## src/rtl/spi_slave_gen.sv

```systemverilog
// -----------------------------------------------------------------------------
// spi_slave_gen
// Command/address/data SPI slave front end for a small RAM.
//
// Each frame is FRAME_W = ADDR_SIZE+2 bits, MSB first: {cmd[1:0], payload}.
// The slave samples MOSI once per clk while SS_n is low. The first command
// bit selects the path in CHK_CMD:
//   0  -> WRITE      (address or data frame for a write)
//   1  -> READ_ADD   (read address; sets addr_rcvd)
//   1  -> READ_DATA  (when addr_rcvd is already set; returns one RAM byte)
//
// Handshake:
//   rx_valid is a one-cycle strobe; rx_data is valid in that cycle and
//   holds until the next frame completes. tx_valid/tx_data are only
//   accepted while a READ_DATA frame is waiting for its byte. tx_valid at
//   any other time is ignored. There is no back-pressure on either side.
//
// Optional feature (macro SPI_BURST_EN): after each returned byte, if SS_n
// is still low, rx_valid re-pulses with {2'b11, last payload} and the slave
// waits for the next byte. addr_rcvd then clears only when SS_n rises.
//
// Ports:
//   clk        in   clock, rising edge
//   rst_n      in   asynchronous active-low reset
//   SS_n       in   slave select, active low
//   MOSI       in   serial data in
//   MISO       out  serial read data out (0 when idle)
//   rx_data    out  received frame {cmd, payload}
//   rx_valid   out  one-cycle strobe for rx_data
//   tx_data    in   read byte from RAM
//   tx_valid   in   qualifies tx_data
//   state_dbg  out  current FSM state encoding
//   addr_rcvd  out  read address has been received
// -----------------------------------------------------------------------------
module spi_slave_gen #(
  parameter int ADDR_SIZE = 8,
  parameter int MEM_DEPTH = 256
) (
  input  logic                 clk,
  input  logic                 rst_n,
  input  logic                 SS_n,
  input  logic                 MOSI,
  output logic                 MISO,
  output logic [ADDR_SIZE+1:0] rx_data,
  output logic                 rx_valid,
  input  logic [ADDR_SIZE-1:0] tx_data,
  input  logic                 tx_valid,
  output logic [2:0]           state_dbg,
  output logic                 addr_rcvd
);

  localparam int FRAME_W = ADDR_SIZE + 2;
  localparam int BC_W    = $clog2(FRAME_W);
  localparam int TX_CW   = $clog2(ADDR_SIZE + 1);
  localparam logic [BC_W-1:0]  BIT_LAST = BC_W'(FRAME_W - 1);
  localparam logic [TX_CW-1:0] TX_LAST  = TX_CW'(ADDR_SIZE);

  if (2**ADDR_SIZE < MEM_DEPTH) begin : g_depth_check
    $error("spi_slave_gen: MEM_DEPTH does not fit in 2**ADDR_SIZE");
  end

  typedef enum logic [2:0] {
    IDLE      = 3'b000,
    CHK_CMD   = 3'b001,
    READ_ADD  = 3'b010,
    READ_DATA = 3'b011,
    WRITE     = 3'b100
  } state_t;

  state_t               state, next_state;
  logic [BC_W-1:0]      bit_cnt;
  logic [FRAME_W-1:0]   shift_reg;
  logic                 frame_done;  // frame received; stop shifting until SS_n rises
  logic                 tx_wait;     // READ_DATA waiting for the RAM byte
  logic                 tx_active;   // MISO shift-out in progress
  logic [TX_CW-1:0]     tx_cnt;
  logic [ADDR_SIZE-1:0] tx_reg;
  logic                 in_shift;
  logic                 last_bit;

  assign state_dbg = state;

  assign in_shift = !SS_n && !frame_done &&
                    (state == WRITE || state == READ_ADD || state == READ_DATA);
  assign last_bit = in_shift && (bit_cnt == BIT_LAST);

  always_comb begin
    next_state = state;
    case (state)
      IDLE:      if (!SS_n) next_state = CHK_CMD;
      CHK_CMD: begin
        // The command bit is only inspected here; it is shifted in as the
        // first frame bit on entry to the selected state.
        if (!MOSI)          next_state = WRITE;
        else if (addr_rcvd) next_state = READ_DATA;
        else                next_state = READ_ADD;
      end
      WRITE, READ_ADD, READ_DATA: next_state = state;
      default:   next_state = IDLE;
    endcase
    if (SS_n) next_state = IDLE;
  end

  always_ff @(posedge clk or negedge rst_n) begin
    if (!rst_n) begin
      state      <= IDLE;
      bit_cnt    <= '0;
      shift_reg  <= '0;
      rx_data    <= '0;
      rx_valid   <= 1'b0;
      MISO       <= 1'b0;
      addr_rcvd  <= 1'b0;
      frame_done <= 1'b0;
      tx_wait    <= 1'b0;
      tx_active  <= 1'b0;
      tx_cnt     <= '0;
      tx_reg     <= '0;
    end else begin
      state    <= next_state;
      rx_valid <= 1'b0;
      if (SS_n) begin
        // Deselect drops any partial frame, including one whose last bit
        // is sampled on this very edge.
        bit_cnt    <= '0;
        shift_reg  <= '0;
        frame_done <= 1'b0;
        tx_wait    <= 1'b0;
        tx_active  <= 1'b0;
        tx_cnt     <= '0;
        MISO       <= 1'b0;
`ifdef SPI_BURST_EN
        if (state == READ_DATA && frame_done) addr_rcvd <= 1'b0;
`endif
      end else begin
        if (in_shift) begin
          shift_reg <= {shift_reg[FRAME_W-2:0], MOSI};
          if (last_bit) begin
            bit_cnt    <= '0;
            frame_done <= 1'b1;
            rx_valid   <= 1'b1;
            rx_data    <= {shift_reg[FRAME_W-2:0], MOSI};
            if (state == READ_ADD)  addr_rcvd <= 1'b1;
            if (state == READ_DATA) tx_wait   <= 1'b1;
          end else begin
            bit_cnt <= bit_cnt + BC_W'(1);
          end
        end
        if (tx_wait && tx_valid) begin
          // First output bit appears the cycle after capture.
          tx_wait   <= 1'b0;
          tx_active <= 1'b1;
          MISO      <= tx_data[ADDR_SIZE-1];
          tx_reg    <= {tx_data[ADDR_SIZE-2:0], 1'b0};
          tx_cnt    <= TX_CW'(1);
        end else if (tx_active) begin
          if (tx_cnt == TX_LAST) begin
            tx_active <= 1'b0;
            tx_cnt    <= '0;
            MISO      <= 1'b0;
`ifdef SPI_BURST_EN
            rx_valid  <= 1'b1;
            rx_data   <= {2'b11, rx_data[ADDR_SIZE-1:0]};
            tx_wait   <= 1'b1;
`else
            addr_rcvd <= 1'b0;
`endif
          end else begin
            MISO   <= tx_reg[ADDR_SIZE-1];
            tx_reg <= {tx_reg[ADDR_SIZE-2:0], 1'b0};
            tx_cnt <= tx_cnt + TX_CW'(1);
          end
        end
      end
    end
  end

endmodule

```

## config.mk

```make
export PLATFORM = asap7
export DESIGN_NAME = spi_slave_gen
export DESIGN_NICKNAME = d
export VERILOG_FILES = /design/src/rtl/spi_slave_gen.sv
export SDC_FILE = /design/constraint.sdc
export NUM_CORES = 1
export LEC_CHECK = 0
export ABC_CLOCK_PERIOD_IN_PS = 1040
export BUFFER_PORTS_ARGS = -buffer_cell BUFx4_ASAP7_75t_R
export CORE_UTILIZATION = 30
export CORNER = WC
export DETAILED_ROUTE_END_ITERATION = 10
export GPL_TIMING_DRIVEN = 0
export SLEW_MARGIN = 5
export SYNTH_ARGS = -nofsm -noshare
export SYNTH_HDL_FRONTEND = slang
export SYNTH_SLANG_ARGS = --single-unit
```

## constraint.sdc

```tcl
# times in ps, capacitances in fF
create_clock -name clk -period 1040 [get_ports clk]
set_input_delay 208 -clock clk [delete_from_list [all_inputs] [get_ports clk]]
set_output_delay 208 -clock clk [all_outputs]
set_load 0.5 [all_outputs]
```

==> results_dict.tcl <==
set metrics [dict create \
    path_delay_family "flip-flops" \
    switchingPower_mw 0.0191 \
    cp_slowest_stage_delay_ps 128 \
    wire_per_inst_um 1.51 \
    finalSetupTns_ps 0 \
    rows 36 \
    top_layer "M5" \
    drt_iter0_markers 44 \
    yosys.area.top_type "DFFASRHQNx1" \
    ctsResizeCount 0 \
    final_hold_viol_count 0 \
    m3_length_um 245 \
    yosys-top-cells-count "DFFASRHQNx1 (43), INVx1 (25), AND3x1 (20)" \
    crit_buf_inv 2 \
    place_inst 331 \
    vdd_drop_max_mv 0.481 \
    cp.required_ps 832 \
    synth_seq_cells 43 \
    vias 1974 \
    crit_start "state_dbg[0]" \
    p_leak_nw 392 \
    synth_area_leaders "DFFASRHQNx1 (54%), OAI22x1 (7.3%), AND3x1 (5.8%)" \
    cap_violations 0 \
    total_power_mw 0.0605 \
    yosysWarningCount 1 \
    rsz0062_at_grt "false" \
    drv_slew 0 \
    post-cts-setup-buffer-count 0 \
    nets 279 \
    dieArea_um2 144 \
    ys_types 27 \
    clock.fmax_ghz 1.95 \
    grtUsageTotal 0.0459 \
    gp_congestion 0.520 \
    combPwrFrac 0.164 \
    post-route-period-util 0.494 \
    n_fill_cell 485 \
    synth-main-ff-cell "DFFASRHQNx1" \
    clk_latency_ps 83 \
    cts_hold_buf 0 \
    fin_skew_ps 10.5 \
    status "finished, final reports clean" \
    drive_gt1_frac 0.262 \
    stdcell_area_um2 37.5 \
    cts_tree "built" \
    m2Wirelength_um 216 \
    initial_utilization 0.311 \
    core_area_um2 96.6 \
    seqPwrFrac 0.472 \
    clock-sinks 43 \
    vias_per_cell 5.82 \
    async_reset_ff_frac 1.00 \
    cp-end-kind "output port" \
    hold_ws_ps 80.4 \
    dpl_cell_area_um2 36.7 \
    worst_pin_slew_ps 162 \
    internal_power_mw 0.0410 \
    power_density_nw_per_um2 1610 \
    relSlewSlack 0.492 \
    seq_area_frac_synth 0.543 \
    dpl.hpwl_um 370 \
    cp_max_fo 5 \
    worstSetupPathType "reg2out" \
    m4WireLength_um 24 \
    grt_pass1_wl_um 877 \
    insertedDiodeCount 0 \
    switching_share 0.315 \
    p_clk_frac 0.364 \
    hold_class "reg2reg" \
    globalRoute.totalOverflow 0 \
    netlist_area_um2 30.0 \
    finalNonFillerCells 339 \
    start_kind "flip-flop" \
    path_clk_slew_ps 59 \
    synth.most_common_cell "DFFASRHQNx1" \
    slowest_stage "DFFASRHQNx1" \
    routed_wirelength_um 511 \
    die_y_um 12 \
    ios 29 \
    setup_viol 0 \
    largest_reg_flops 10 \
    areaGrowthSynthToFinish_pct 25.0 \
    min_from "tx_reg[7]" \
    grt_pass1_vias 1947 \
    portBuffers 27 \
    grt_max_degree 44 \
    die_x_um 12 \
    synth_cells 190 \
    rr_startpoint "state_dbg[2]" \
    htree_levels 2 \
    synth_top_area_share 0.543 \
    cts-root-buf "BUFx2" \
    avgSynthCellArea_um2 0.158 \
    period_needed_ps 513 \
    crit_chain "INVx1, BUFx4" \
    arrival_ps 305 \
    cts_max_path_buffers 2 \
    drc 0 \
    multi_input_area_um2 11.3 \
    final_antenna_net_count 0 \
    layout.area.seq_um2 16.3 \
    cts_inserted_buffers 5 \
    drt_pass1_iterations 4 \
]
cells in the final DEF, fill, tap and decap left out:
master,netlist,final
AND2x2,3,3
AND3x1,20,20
AND4x1,3,3
AND4x2,1,1
AO21x1,5,5
AO32x1,1,1
AOI21x1,14,14
AOI22x1,1,1
BUFx10,0,1
BUFx2,6,11
BUFx3,3,3
BUFx4,0,27
BUFx6f,3,3
BUFx8,0,1
DFFASRHQNx1,43,43
INVx1,25,25
INVx2,1,1
INVx3,1,2
NAND2x1,12,12
NOR2x1,2,2
OA211x2,2,2
OA21x2,11,11
OAI21x1,4,4
OAI22x1,15,15
OR2x2,3,3
OR3x1,4,4
OR4x1,4,4
OR5x1,1,1
TIEHIx1,1,43
XNOR2x2,1,1
worst paths after layout:
check                               end  slack, ps  depth (start not counted)
max                        state_dbg[0]        527                          2
min                           tx_reg[7]         80                          1
max reg2reg                shift_reg[4]        635                          6
min reg2reg                   tx_reg[7]         80                          1
max in group asynchronous    rx_data[5]        842                          1
min in group asynchronous     tx_reg[5]        143                          1
final cells by class:
cell class,count,share of cell area
Sequential cell,43,0.435
Multi-Input combinational cell,107,0.301
Timing Repair Buffer,27,0.0735
Tap cell,72,0.0560
Tie cell,43,0.0501
Inverter,27,0.0326
Buffer,12,0.0303
Clock buffer,7,0.0198
Clock inverter,1,0.00194
per-layer routing:
| layer | track usage | up-vias |
|---|---|---|
| M1 | - | 754 |
| M2 | 0.103 | 1125 |
| M3 | 0.0893 | 69 |
| M4 | 0.0114 | 26 |
| M5 | 0.0213 | 0 |
| M6 | 0 | 0 |
| M7 | 0 | - |
stage by stage:
step / util / worst slack (ps)
2_1_floorplan: - / 583
3_3_place_gp: 0.380 / 544
3_5_place_dp: 0.380 / 541
4_1_cts: 0.388 / 523
5_1_grt: 0.388 / 513
6_report: 0.388 / 527
power by group through the flow:
stage	clock (mW)	combinational, mW	sequential (mW)
2_1_floorplan	0	0.00692	0.0292
3_3_place_gp	0	0.00990	0.0294
3_5_place_dp	0	0.00992	0.0294
4_1_cts	0.0227	0.00995	0.0286
5_1_grt	0.0238	0.0105	0.0287
6_report	0.0221	0.00991	0.0286
cell families after synthesis:
logic type	Yosys count	synth area share
AO/OA/AOI/OAI	53	0.211
AND/OR/NAND/NOR	53	0.160
flip-flops	43	0.543
buffers and inverters	39	0.0787
XOR/XNOR	1	0.00534
other	1	0.00146
worst reg2reg max path, delay by kind of cell (launching register included):
kind                   cells  stage delay [ps]
flip-flops                 1              140
AO/OA/AOI/OAI              1               23
buffers and inverters      2               63
AND/OR/NAND/NOR            3              144
Note: power is estimated with default switching activity, not from simulation.
